==> src/rtl/sram_access_ctrl.sv <==
// sram_access_ctrl: turns a valid/ready request into a setup -> pulse -> hold
// strobe sequence for one SRAM row, driving write data and capturing preout.
module sram_access_ctrl #(
  parameter int ROWS      = 4,
  parameter int COLS      = 1,
  parameter int SETUP_CYC = 1,
  parameter int PULSE_CYC = 1,
  parameter int HOLD_CYC  = 1,
  parameter int AW        = (ROWS > 1) ? $clog2(ROWS) : 1
) (
  input  logic            clk,
  input  logic            rst,
  input  logic            req_valid,
  output logic            req_ready,
  input  logic            req_we,
  input  logic [AW-1:0]   req_addr,
  input  logic [COLS-1:0] req_wdata,
  output logic [COLS-1:0] data_in,
  output logic [ROWS-1:0] row_wr,
  output logic [ROWS-1:0] row_rd,
  input  logic [COLS-1:0] preout,
  output logic [COLS-1:0] rd_data,
  output logic            rd_valid,
  output logic            addr_err
);

  localparam int MAX_SP = (SETUP_CYC > PULSE_CYC) ? SETUP_CYC : PULSE_CYC;
  localparam int MAX_C  = (MAX_SP > HOLD_CYC) ? MAX_SP : HOLD_CYC;
  localparam int CW     = $clog2(MAX_C) + 1;

  localparam logic [CW-1:0]   S_LAST = CW'(SETUP_CYC - 1);
  localparam logic [CW-1:0]   P_LAST = CW'(PULSE_CYC - 1);
  localparam logic [CW-1:0]   H_LAST = CW'(HOLD_CYC - 1);
  localparam logic [ROWS-1:0] ROW0   = ROWS'(1);

  typedef enum logic [1:0] {IDLE, SETUP, PULSE, HOLD} state_e;

  state_e          state_q, state_d;
  logic [CW-1:0]   cnt_q, cnt_d;
  logic            we_q, we_d;
  logic [AW-1:0]   addr_q, addr_d;
  logic            ok_q, ok_d;
  logic [COLS-1:0] data_in_q, data_in_d;
  logic [ROWS-1:0] row_wr_q, row_wr_d;
  logic [ROWS-1:0] row_rd_q, row_rd_d;
  logic [COLS-1:0] rd_data_q, rd_data_d;
  logic            rd_valid_q, rd_valid_d;
  logic            addr_err_q, addr_err_d;
  logic            req_ready_q, req_ready_d;
  logic            addr_ok;

  // Row range check; only a non-power-of-two row count can see a bad address.
  if (ROWS == (1 << AW)) begin : g_full_range
    assign addr_ok = 1'b1;
  end else begin : g_part_range
    assign addr_ok = (req_addr < AW'(ROWS));
  end

  // Phase sequencing plus next values of every registered output. Outputs are
  // derived from the next state so each strobe/flag is a clean flop output.
  always_comb begin
    state_d    = state_q;
    cnt_d      = cnt_q;
    we_d       = we_q;
    addr_d     = addr_q;
    ok_d       = ok_q;
    data_in_d  = data_in_q;
    rd_data_d  = rd_data_q;
    rd_valid_d = 1'b0;
    addr_err_d = 1'b0;
    row_wr_d   = '0;
    row_rd_d   = '0;

    case (state_q)
      IDLE: begin
        if (req_valid) begin
          state_d    = SETUP;
          cnt_d      = S_LAST;
          we_d       = req_we;
          addr_d     = req_addr;
          ok_d       = addr_ok;
          addr_err_d = !addr_ok;
          if (req_we) data_in_d = req_wdata;
        end
      end
      SETUP: begin
        if (cnt_q == '0) begin
          state_d = PULSE;
          cnt_d   = P_LAST;
        end else begin
          cnt_d = cnt_q - CW'(1);
        end
      end
      PULSE: begin
        if (cnt_q == '0) begin
          state_d = HOLD;
          cnt_d   = H_LAST;
          if (!we_q) begin
            rd_data_d  = ok_q ? preout : '0;
            rd_valid_d = 1'b1;
          end
        end else begin
          cnt_d = cnt_q - CW'(1);
        end
      end
      HOLD: begin
        if (cnt_q == '0) begin
          state_d = IDLE;
          cnt_d   = '0;
        end else begin
          cnt_d = cnt_q - CW'(1);
        end
      end
      default: begin
        state_d = IDLE;
        cnt_d   = '0;
      end
    endcase

    if (state_d == PULSE && ok_q) begin
      if (we_q) row_wr_d = ROW0 << addr_q;
      else      row_rd_d = ROW0 << addr_q;
    end

    req_ready_d = (state_d == IDLE);
  end

  // State and output registers with synchronous reset.
  always_ff @(posedge clk) begin
    if (rst) begin
      state_q     <= IDLE;
      cnt_q       <= '0;
      we_q        <= 1'b0;
      addr_q      <= '0;
      ok_q        <= 1'b1;
      data_in_q   <= '0;
      row_wr_q    <= '0;
      row_rd_q    <= '0;
      rd_data_q   <= '0;
      rd_valid_q  <= 1'b0;
      addr_err_q  <= 1'b0;
      req_ready_q <= 1'b1;
    end else begin
      state_q     <= state_d;
      cnt_q       <= cnt_d;
      we_q        <= we_d;
      addr_q      <= addr_d;
      ok_q        <= ok_d;
      data_in_q   <= data_in_d;
      row_wr_q    <= row_wr_d;
      row_rd_q    <= row_rd_d;
      rd_data_q   <= rd_data_d;
      rd_valid_q  <= rd_valid_d;
      addr_err_q  <= addr_err_d;
      req_ready_q <= req_ready_d;
    end
  end

  assign req_ready = req_ready_q;
  assign data_in   = data_in_q;
  assign row_wr    = row_wr_q;
  assign row_rd    = row_rd_q;
  assign rd_data   = rd_data_q;
  assign rd_valid  = rd_valid_q;
  assign addr_err  = addr_err_q;

endmodule

==> config.mk <==
export PLATFORM = ihp-sg13g2
export DESIGN_NAME = sram_access_ctrl
export DESIGN_NICKNAME = d
export VERILOG_FILES = /design/src/rtl/sram_access_ctrl.sv
export SDC_FILE = /design/constraint.sdc
export NUM_CORES = 1
export LEC_CHECK = 0
export BUFFER_PORTS_ARGS = -buffer_cell sg13g2_buf_2
export CAP_MARGIN = 20
export CORE_AREA = 30 30 93 96
export CTS_CLUSTER_DIAMETER = 120
export CTS_CLUSTER_SIZE = 7
export DETAILED_ROUTE_END_ITERATION = 6
export DIE_AREA = 0 0 123 126
export SLEW_MARGIN = 10
export SYNTH_ARGS = -nofsm -noshare
export SYNTH_HDL_FRONTEND = slang
export SYNTH_SLANG_ARGS = --single-unit
export TNS_END_PERCENT = 50
==> constraint.sdc <==
create_clock -name clk -period 0.8 [get_ports clk]
set_clock_uncertainty 0.05 [all_clocks]
set_input_delay 0.04 -clock clk [delete_from_list [all_inputs] [get_ports clk]]
set_output_delay 0.04 -clock clk [all_outputs]
set_load 0.05 [all_outputs]
==> ihp-sg13g2_excerpts/config.mk <==
# Excerpt of ihp-sg13g2/config.mk
# A value set with ?= is a default, which the design's own settings replace.
export DONT_USE_CELLS += \
sg13g2_lgcp_1 \
sg13g2_sighold \
sg13g2_slgcp_1 \
sg13g2_dfrbp_2
export IO_PLACER_V ?= Metal2
export IO_PLACER_H ?= Metal3
export MIN_ROUTING_LAYER    ?= Metal2
export MAX_ROUTING_LAYER    ?= Metal5
==> ihp-sg13g2_excerpts/tech.lef <==
# Excerpt of ihp-sg13g2/lef/sg13g2_tech.lef
LAYER Metal2
  TYPE ROUTING ;
  DIRECTION VERTICAL ;
  PITCH 0.48 ;
  WIDTH 0.20 ;
END Metal2
LAYER Metal3
  TYPE ROUTING ;
  DIRECTION HORIZONTAL ;
  PITCH 0.42 ;
  WIDTH 0.20 ;
END Metal3
LAYER Metal4
  TYPE ROUTING ;
  DIRECTION VERTICAL ;
  PITCH 0.48 ;
  WIDTH 0.20 ;
END Metal4
LAYER Metal5
  TYPE ROUTING ;
  DIRECTION HORIZONTAL ;
  PITCH 0.42 ;
  WIDTH 0.20 ;
END Metal5
# Excerpt of ihp-sg13g2/lef/sg13g2_stdcell.lef
SITE CoreSite
  CLASS CORE ;
  SIZE 0.48 BY 3.78 ;
END CoreSite
==> ihp-sg13g2_excerpts/setRC.tcl <==
# Excerpt of ihp-sg13g2/setRC.tcl
# Resistance in kohm and capacitance in pF, per um of wire. Final timing uses extracted values instead.
set_layer_rc -layer Metal2 -resistance 2.53519E-03 -capacitance 1.69121E-04
set_layer_rc -layer Metal3 -resistance 1.54329E-03 -capacitance 1.82832E-04
set_layer_rc -layer Metal4 -resistance 6.31424E-04 -capacitance 1.66454E-04
set_layer_rc -layer Metal5 -resistance 6.84051E-04 -capacitance 8.57431E-05
set_wire_rc -signal -resistance 2.07259E-03 -capacitance 1.73072E-04
set_wire_rc -clock -resistance 2.48603E-03 -capacitance 1.44812E-04
==> ihp-sg13g2_excerpts/cells.lib <==
/* An excerpt, not the whole library; the values are those that the flow read. Cells: for some kinds
   of gate, the type with the most instances after synthesis. It also covers part of the worst setup
   path after synthesis. Delay tables are given for some arcs of that path, cut to the rows and
   columns near its slews and loads. Further tables are examples, with their first few index points
   only. Everything else is left out. */
/* ihp-sg13g2/lib/sg13g2_stdcell_typ_1p20V_25C.lib */
library (sg13g2_stdcell_typ_1p20V_25C) {
  delay_model : table_lookup;
  capacitive_load_unit (1,pf);
  leakage_power_unit : "1pW";
  time_unit : "1ns";
  voltage_unit : "1V";
  nom_temperature : 25;
  nom_voltage : 1.2;
  operating_conditions (sg13g2_stdcell_typ_1p20V_25C) {
    process : 1;
    temperature : 25;
    voltage : 1.2;
  }
  lu_table_template (TIMING_DELAY_7x7ds1) {
    variable_1 : input_net_transition;
    variable_2 : total_output_net_capacitance;
  }
  power_lut_template (passive_POWER_7x1ds1) {
    variable_1 : input_transition_time;
  }
  cell (sg13g2_a21oi_1) {
    area : 9.072;
    cell_leakage_power : 114.477;
    pin (Y) {
      direction : "output";
      function : "!((A1*A2)+B1)";
    }
    pin (A1) {
      direction : "input";
      capacitance : 0.00301392;
    }
    pin (A2) {
      direction : "input";
      capacitance : 0.00304949;
    }
    pin (B1) {
      direction : "input";
      capacitance : 0.00287829;
    }
  }
  cell (sg13g2_dfrbpq_1) {
    area : 48.9888;
    cell_leakage_power : 510.516;
    pin (Q) {
      direction : "output";
      function : "IQ";
      timing () {
        related_pin : "CLK";
        timing_sense : non_unate;
        timing_type : rising_edge;
        cell_fall (TIMING_DELAY_7x7ds1) {
          index_1 ("0.0186, 0.0966");
          index_2 ("0.001, 0.0234");
          values ( \
            "0.154285, 0.209118", \
            "0.191894, 0.246853" \
          );
        }
      }
    }
    pin (CLK) {
      direction : "input";
      capacitance : 0.00276968;
      internal_power () {
        rise_power (passive_POWER_7x1ds1) {
          index_1 ("0.0186, 0.0966, 0.174");
          values ( \
            "0.0110468, 0.0106605, 0.0106869" \
          );
        }
      }
    }
    pin (D) {
      direction : "input";
      capacitance : 0.00141962;
    }
    pin (RESET_B) {
      direction : "input";
      capacitance : 0.00508666;
    }
    ff (IQ,IQN) {
      clear : "RESET_B'";
      clocked_on : "CLK";
      next_state : "D";
    }
  }
  cell (sg13g2_nand2b_2) {
    area : 14.5152;
    pin (Y) {
      direction : "output";
      function : "!(!A_N*B)";
      timing () {
        related_pin : "A_N";
        timing_sense : positive_unate;
        timing_type : combinational;
        cell_fall (TIMING_DELAY_7x7ds1) {
          index_1 ("0.0186, 0.0966");
          index_2 ("0.001, 0.0468");
          values ( \
            "0.0842136, 0.188233", \
            "0.122387, 0.226631" \
          );
        }
      }
    }
    pin (A_N) {
      direction : "input";
      capacitance : 0.00219968;
    }
    pin (B) {
      direction : "input";
      capacitance : 0.00561566;
    }
  }
  cell (sg13g2_nor2b_1) {
    area : 9.072;
    cell_leakage_power : 130.258;
    pin (Y) {
      direction : "output";
      function : "!(A+!B_N)";
    }
    pin (A) {
      direction : "input";
      capacitance : 0.00292348;
    }
    pin (B_N) {
      direction : "input";
      capacitance : 0.00226593;
    }
  }
  cell (sg13g2_nor3_2) {
    area : 16.3296;
    pin (Y) {
      direction : "output";
      function : "!(A+B+C)";
      timing () {
        related_pin : "C";
        timing_sense : negative_unate;
        timing_type : combinational;
        cell_rise (TIMING_DELAY_7x7ds1) {
          index_1 ("0.0186, 0.0966, 0.174");
          index_2 ("0.001, 0.0468, 0.078");
          values ( \
            "0.0462979, 0.253526, 0.390759", \
            "0.0695274, 0.282839, 0.420789", \
            "0.0837911, 0.313448, 0.451341" \
          );
        }
      }
    }
    pin (A) {
      direction : "input";
      capacitance : 0.00575969;
    }
    pin (B) {
      direction : "input";
      capacitance : 0.0057518;
    }
    pin (C) {
      direction : "input";
      capacitance : 0.00557185;
    }
  }
  cell (sg13g2_or3_1) {
    area : 12.7008;
    pin (X) {
      direction : "output";
      function : "(A+B+C)";
      timing () {
        related_pin : "C";
        timing_sense : positive_unate;
        timing_type : combinational;
        cell_fall (TIMING_DELAY_7x7ds1) {
          index_1 ("0.0186, 0.0966");
          index_2 ("0.001, 0.0234, 0.039");
          values ( \
            "0.11264, 0.18736, 0.225768", \
            "0.141305, 0.216676, 0.254781" \
          );
        }
      }
    }
    pin (A) {
      direction : "input";
      capacitance : 0.00259423;
    }
    pin (B) {
      direction : "input";
      capacitance : 0.00252763;
    }
    pin (C) {
      direction : "input";
      capacitance : 0.00240308;
    }
  }
}
* Word-level counts from Yosys, hierarchy flattened
Index checks and enable logic that the tools add are counted.
Word-level totals: register bits after elaboration 18, input bits 8, memories kept 0, logic and storage cells 39, bits in writable memories 0, memory bits (read-only) 0, bits in latches 0, output and inout bits 13
Operators by class: multiplexer cells 9, bitwise operators 4, shift-type cells 1, equal/unequal tests 5, magnitude comparators 0, divide/modulo/power cells 0, add/sub/neg operators 1, reduce and logical (&&, ||, !) cells 9, multipliers 0
Operators by type and width (number):
- 3-bit OR reduction | 4
- 2-bit two-way mux | 4
- 2-bit one-hot mux with 4 select lines | 1
- 2-bit == test, second input constant | 3
- 3-bit AND reduction | 2
- 2-bit logical NOT | 2
- 1-bit NOT | 4
- 1-bit by 2-bit << shifter with 4-bit output, first input constant | 1
- 1-bit two-way mux | 3
- 2-bit by 1-bit == test with 1-bit output, second input constant | 1
- 2-bit inequality test, second input constant | 1
- 1-bit one-hot mux with 2 select lines | 1
- 2-bit AND reduction | 1
- 1-bit subtractor, second input constant | 1

* Logic depth before layout (Yosys ltp)
word-level depth 5, mapped depth 4, gate-level depth less buffers 3

* Worst setup path before layout
Ideal clock, no wire load.
kind flip-flop to flip-flop, start register state_q[1], end register row_wr_q[2], in the netlist row_wr[2], path slack 0.054 ns, cell stages (with the launch flop) 4, period minus slack after synthesis 0.746 ns, buffers on the path 0, arrival 0.570 ns, cells stage by stage dfrbpq_1 -> nand2b_2 -> or3_1 -> nor3_2
Between the ends: word-level cells in the longest chain between the ends 5
RTL lines:
- start, declared | line 38 | state_e state_q, state_d;
- start signal, assigned | line 144 | state_q <= state_d;
- 2-bit == test (tied with other cells) | line 74 | case (state_q)
- 2-bit one-hot mux with 4 select lines (*) | line 74
- 2-bit == test (*) | line 120 | if (state_d == PULSE && ok_q) begin
- 1-bit NOT (no line) (*)
- 3-bit OR reduction (no line) (*)
- end signal, assigned | line 150 | row_wr_q <= row_wr_d;
- end, declared | line 44 | logic [ROWS-1:0] row_wr_q, row_wr_d;
Mark *: on every way between the ends. The rest lies on a longest branch, timed or not. A chain may end at the register's enable or synchronous reset.

* Worst setup path after layout
start register state_q[1], end register row_rd_q[2], in the netlist row_rd[2]
Between the ends: word-level cells in the longest chain between the ends 5
RTL lines:
- 2-bit == test (tied with other cells) | line 74
- 2-bit one-hot mux with 4 select lines (*) | line 74
- 2-bit == test (*) | line 120
- 1-bit NOT (no line) (*)
- 3-bit OR reduction (no line) (*)
- end signal, assigned | line 151 | row_rd_q <= row_rd_d;
- end, declared | line 45 | logic [ROWS-1:0] row_rd_q, row_rd_d;
Marks and branches as above.

* Use of the excerpt's cells after synthesis
Cells by type:
- dfrbpq_1 | number 17, area of all instances 832.8 um^2
- a21oi_1 | number 5, area of all instances 45.4 um^2
- nor2b_1 | number 5, area of all instances 45.4 um^2
- nor3_2 | number 2, area of all instances 32.7 um^2
- nand2b_2 | number 1, area of all instances 14.5 um^2
- or3_1 | number 1, area of all instances 12.7 um^2
- other types (17) | number 34, area of all instances 310.3 um^2
- all cells | number 65, area of all instances 1293.7 um^2

* Worst setup path after synthesis, arc by arc
Ideal clock, no wire load.
Launch: kind flip-flop to flip-flop, launch clock arrival 0.0000 ns
Arc by arc:
- dfrbpq_1 | timing arc CLK->Q, edges rise->fall, slew at the input 0.0000 ns, output load 0.0216 pF, arc delay 0.1957 ns, arrival at the output 0.1957 ns
- nand2b_2 | timing arc A_N->Y, edges fall->fall, slew at the input 0.0736 ns, output load 0.0139 pF, arc delay 0.1404 ns, arrival at the output 0.3361 ns
- or3_1 | timing arc C->X, edges fall->fall, slew at the input 0.0567 ns, output load 0.0142 pF, arc delay 0.1708 ns, arrival at the output 0.5069 ns
- nor3_2 | timing arc C->Y, edges fall->rise, slew at the input 0.0677 ns, output load 0.0014 pF, arc delay 0.0628 ns, arrival at the output 0.5697 ns
End of the path: arrival 0.5697 ns, required time 0.6232 ns, path slack 0.0535 ns

==> results.yml <==
outcome:
  status: "finished, final reports clean"
critical_path:
  crit_arrival_ns: 0.80
  worstSetupStartpointType: "flip-flop"
  worst_ep_required_time_ns: 0.81
  cp_max_fo: 4
  end_kind: "flip-flop"
  crit_type: "reg -> reg"
sta:
  slew_viol_final: 0
  worst_pin_slew_ns: 0.135
  whs_ns: 0.0123
  period_share: 0.984
  finalWorstSetupSlack_ns: 0.0129
  setup_viol: 0
  rsz0062_at_grt: "yes"
  min_period_ns: 0.787
  drv_fanout: 0
  hold_viol_final: 0
  slew_headroom: 0.946
  fmax_ghz: 1.27
place:
  post-place-ws_ns: 0.0119
  io_buffers: 19
  dpl_cell_area_um2: 1580
  dp_hpwl_mm: 1.88
  place.gp.congestion: 0.495
detailed_routing:
  drc: 0
  vias: 520
  drtIter0Drc: 22
  antenna_left: 0
  wl_mm: 2.31
  drt-vias-per-instance: 4.56
  dr.pass1.iters: 4
  avgRoutedWirePerCell_um: 20.3
power_and_ir_drop:
  cellPowerDensity_nw_per_um2: 981
  power_w: 0.00168
  ir_drop_v: 0.00679
  p_leak_nw: 149
floorplanning:
  fp-row-count: 17
  tapCellCount: 0
  die-area_um2: 15500
  start_util: 0.323
  die_h_um: 126
  core_um2: 4010
  die_w_um: 123
  ios: 21
synthesis:
  yosysTopAreaCellShare: 0.644
  synth_commonest_cells: "17 x dfrbpq_1, 5 x a21oi_1, 5 x nor2b_1, 5 x o21ai_1, 4 x nor2_1"
  synth_area_leaders: "dfrbpq_1 64%, a21oi_1 3.5%, nor2b_1 3.5%"
  synth_top_area_cell: "dfrbpq_1"
  syn-cell-area_um2: 1290
  yosysWarningCount: 1
  synthCells: 65
  ys_seq_area_frac: 0.644
  synth.distinct_cells: 23
  synthMostInstantiatedCell: "dfrbpq_1"
  synth_top_flop_cell: "dfrbpq_1"
  syn-mean-instance-area_um2: 19.9
  ys_seq_elements: 17
cts:
  worstSkewPairLatency_ns: 0.19
  cts_max_level: 2
  cts_tree: "done"
  cts-root-buf: "buf_2"
  cts_sinks: 17
  cts.path.max_buffers: 2
  clkTransAtPathRegs_ns: 0.07
  cts_buffers: 5
finish:
  diodes: 0
  fin_util: 0.427
  drive_above_1_share: 0.281
  fin_nets: 121
  fillers: 258
  area_growth_pct: 32.4
  fin_area_um2: 1710
global_route:
  track_usage: 0.0218
  grt_pass1_wl_mm: 3.50
  antenna_found_initial: 0
  grt_pass1_vias: 562
  grt_overflow: 0
  grt_max_degree: 9
hold_path:
  hold_path.class: "in -> reg"
run:
  maxCapViolCount: 0
[logic make-up (layout without fill, tap and decap cells)]
logic type	count (synthesis)	in the layout	synth area share
buffers and inverters	7	40	0.0477
muxes	1	1	0.0140
DFF	17	17	0.644
AOI/OAI and AO/OA	10	10	0.0701
other	2	18	0.0112
and+or+nand+nor	28	28	0.213
[area by class of cell]
cell class | count | area (um2) | share of cell area
multi-input cells | 39 | 385 | 0.225
clock buffers | 5 | 45.4 | 0.0265
flip-flops and latches | 17 | 836 | 0.488
repair buffers | 28 | 276 | 0.161
tie cells | 18 | 131 | 0.0763
clock inverters | 3 | 16.3 | 0.00953
inverters | 4 | 23.6 | 0.0138
[per-layer routing]
| metal | vias to the layer above | share of wire | track usage | wire (um) |
|---|---|---|---|---|
| Metal4 | 0 | 0 | 0 | 0 |
| Metal1 | 302 | - | - | - |
| Metal5 | - | 0 | 0 | 0 |
| Metal2 | 218 | 0.53 | 0.0499 | 1230 |
| Metal3 | 0 | 0.47 | 0.0385 | 1080 |
[metrics by stage]
step	TNS [ns]	instances
3_3_place_gp	0	102
5_1_grt	-0.0712	114
2_1_floorplan	0	81
3_5_place_dp	0	102
4_1_cts	-0.0107	115
6_report	0	114
[power breakdown]
part	switching (W)	internal, W
logic	0.0000870	0.0000642
registers	0.0000172	0.00118
clock network	0.000193	0.000135
[timing repair]
item | in CTS | in global routing
setup buffers | 2 | 0
pin swaps | 1 | 1
endpoints found under the hold margin | 3 | 1
gates resized for setup | 2 | 0
hold buffers | 3 | 1
setup endpoints to repair | 5 | 7
[sequential cells by signal (all words and copies together) (netlist names)]
name / count
state_q: 2
rd_valid: 1
row_rd: 4
addr_q: 2
rd_data: 1
row_wr: 4
we_q: 1
data_in: 1
req_ready: 1
[worst max-delay path, cell delays in order (launching register included)]
cell	delay (ns)
dfrbpq_2	0.21
nand2b_2	0.12
nor3_2	0.13
and3_1	0.15
[cell usage in the layout (no fill, tap or decap)]
| master | Yosys | final |
|---|---|---|
| inv_2 | 1 | 1 |
| and3_1 | 1 | 1 |
| dfrbpq_1 | 17 | 15 |
| nand2_1 | 2 | 2 |
| nor2_1 | 4 | 4 |
| buf_1 | 2 | 4 |
| nor3_1 | 2 | 2 |
| nor2b_1 | 5 | 5 |
| nand3_1 | 3 | 3 |
| nand2b_1 | 3 | 3 |
| or3_1 | 1 | 1 |
| tielo | 1 | 1 |
| nand4_1 | 1 | 1 |
| inv_1 | 3 | 6 |
| dlygate4sd3_1 | 0 | 4 |
| dfrbpq_2 | 0 | 2 |
| a21oi_1 | 5 | 5 |
| buf_2 | 0 | 25 |
| tiehi | 1 | 17 |
| o21ai_1 | 5 | 5 |
| nor2b_2 | 1 | 1 |
| mux2_1 | 1 | 1 |
| nand2b_2 | 1 | 1 |
| and2_1 | 2 | 2 |
| nor3_2 | 2 | 2 |
[worst paths after layout]
| check | startpoint | end | slack, ns | depth (start not counted) |
|---|---|---|---|---|
| setup / recovery | state_q[1]$_SDFF_PP0_ | row_rd[2]$_SDFF_PP0_ | 0.01 | 3 |
| hold / removal | req_we | we_q$_SDFFE_PP0P_ | 0.01 | 3 |
| setup reg to reg | state_q[1]$_SDFF_PP0_ | row_rd[2]$_SDFF_PP0_ | 0.01 | 3 |
| hold reg to reg | rd_data$_SDFFE_PP0P_ | rd_data$_SDFFE_PP0P_ | 0.26 | 2 |
(Power assumes the default switching activity.)
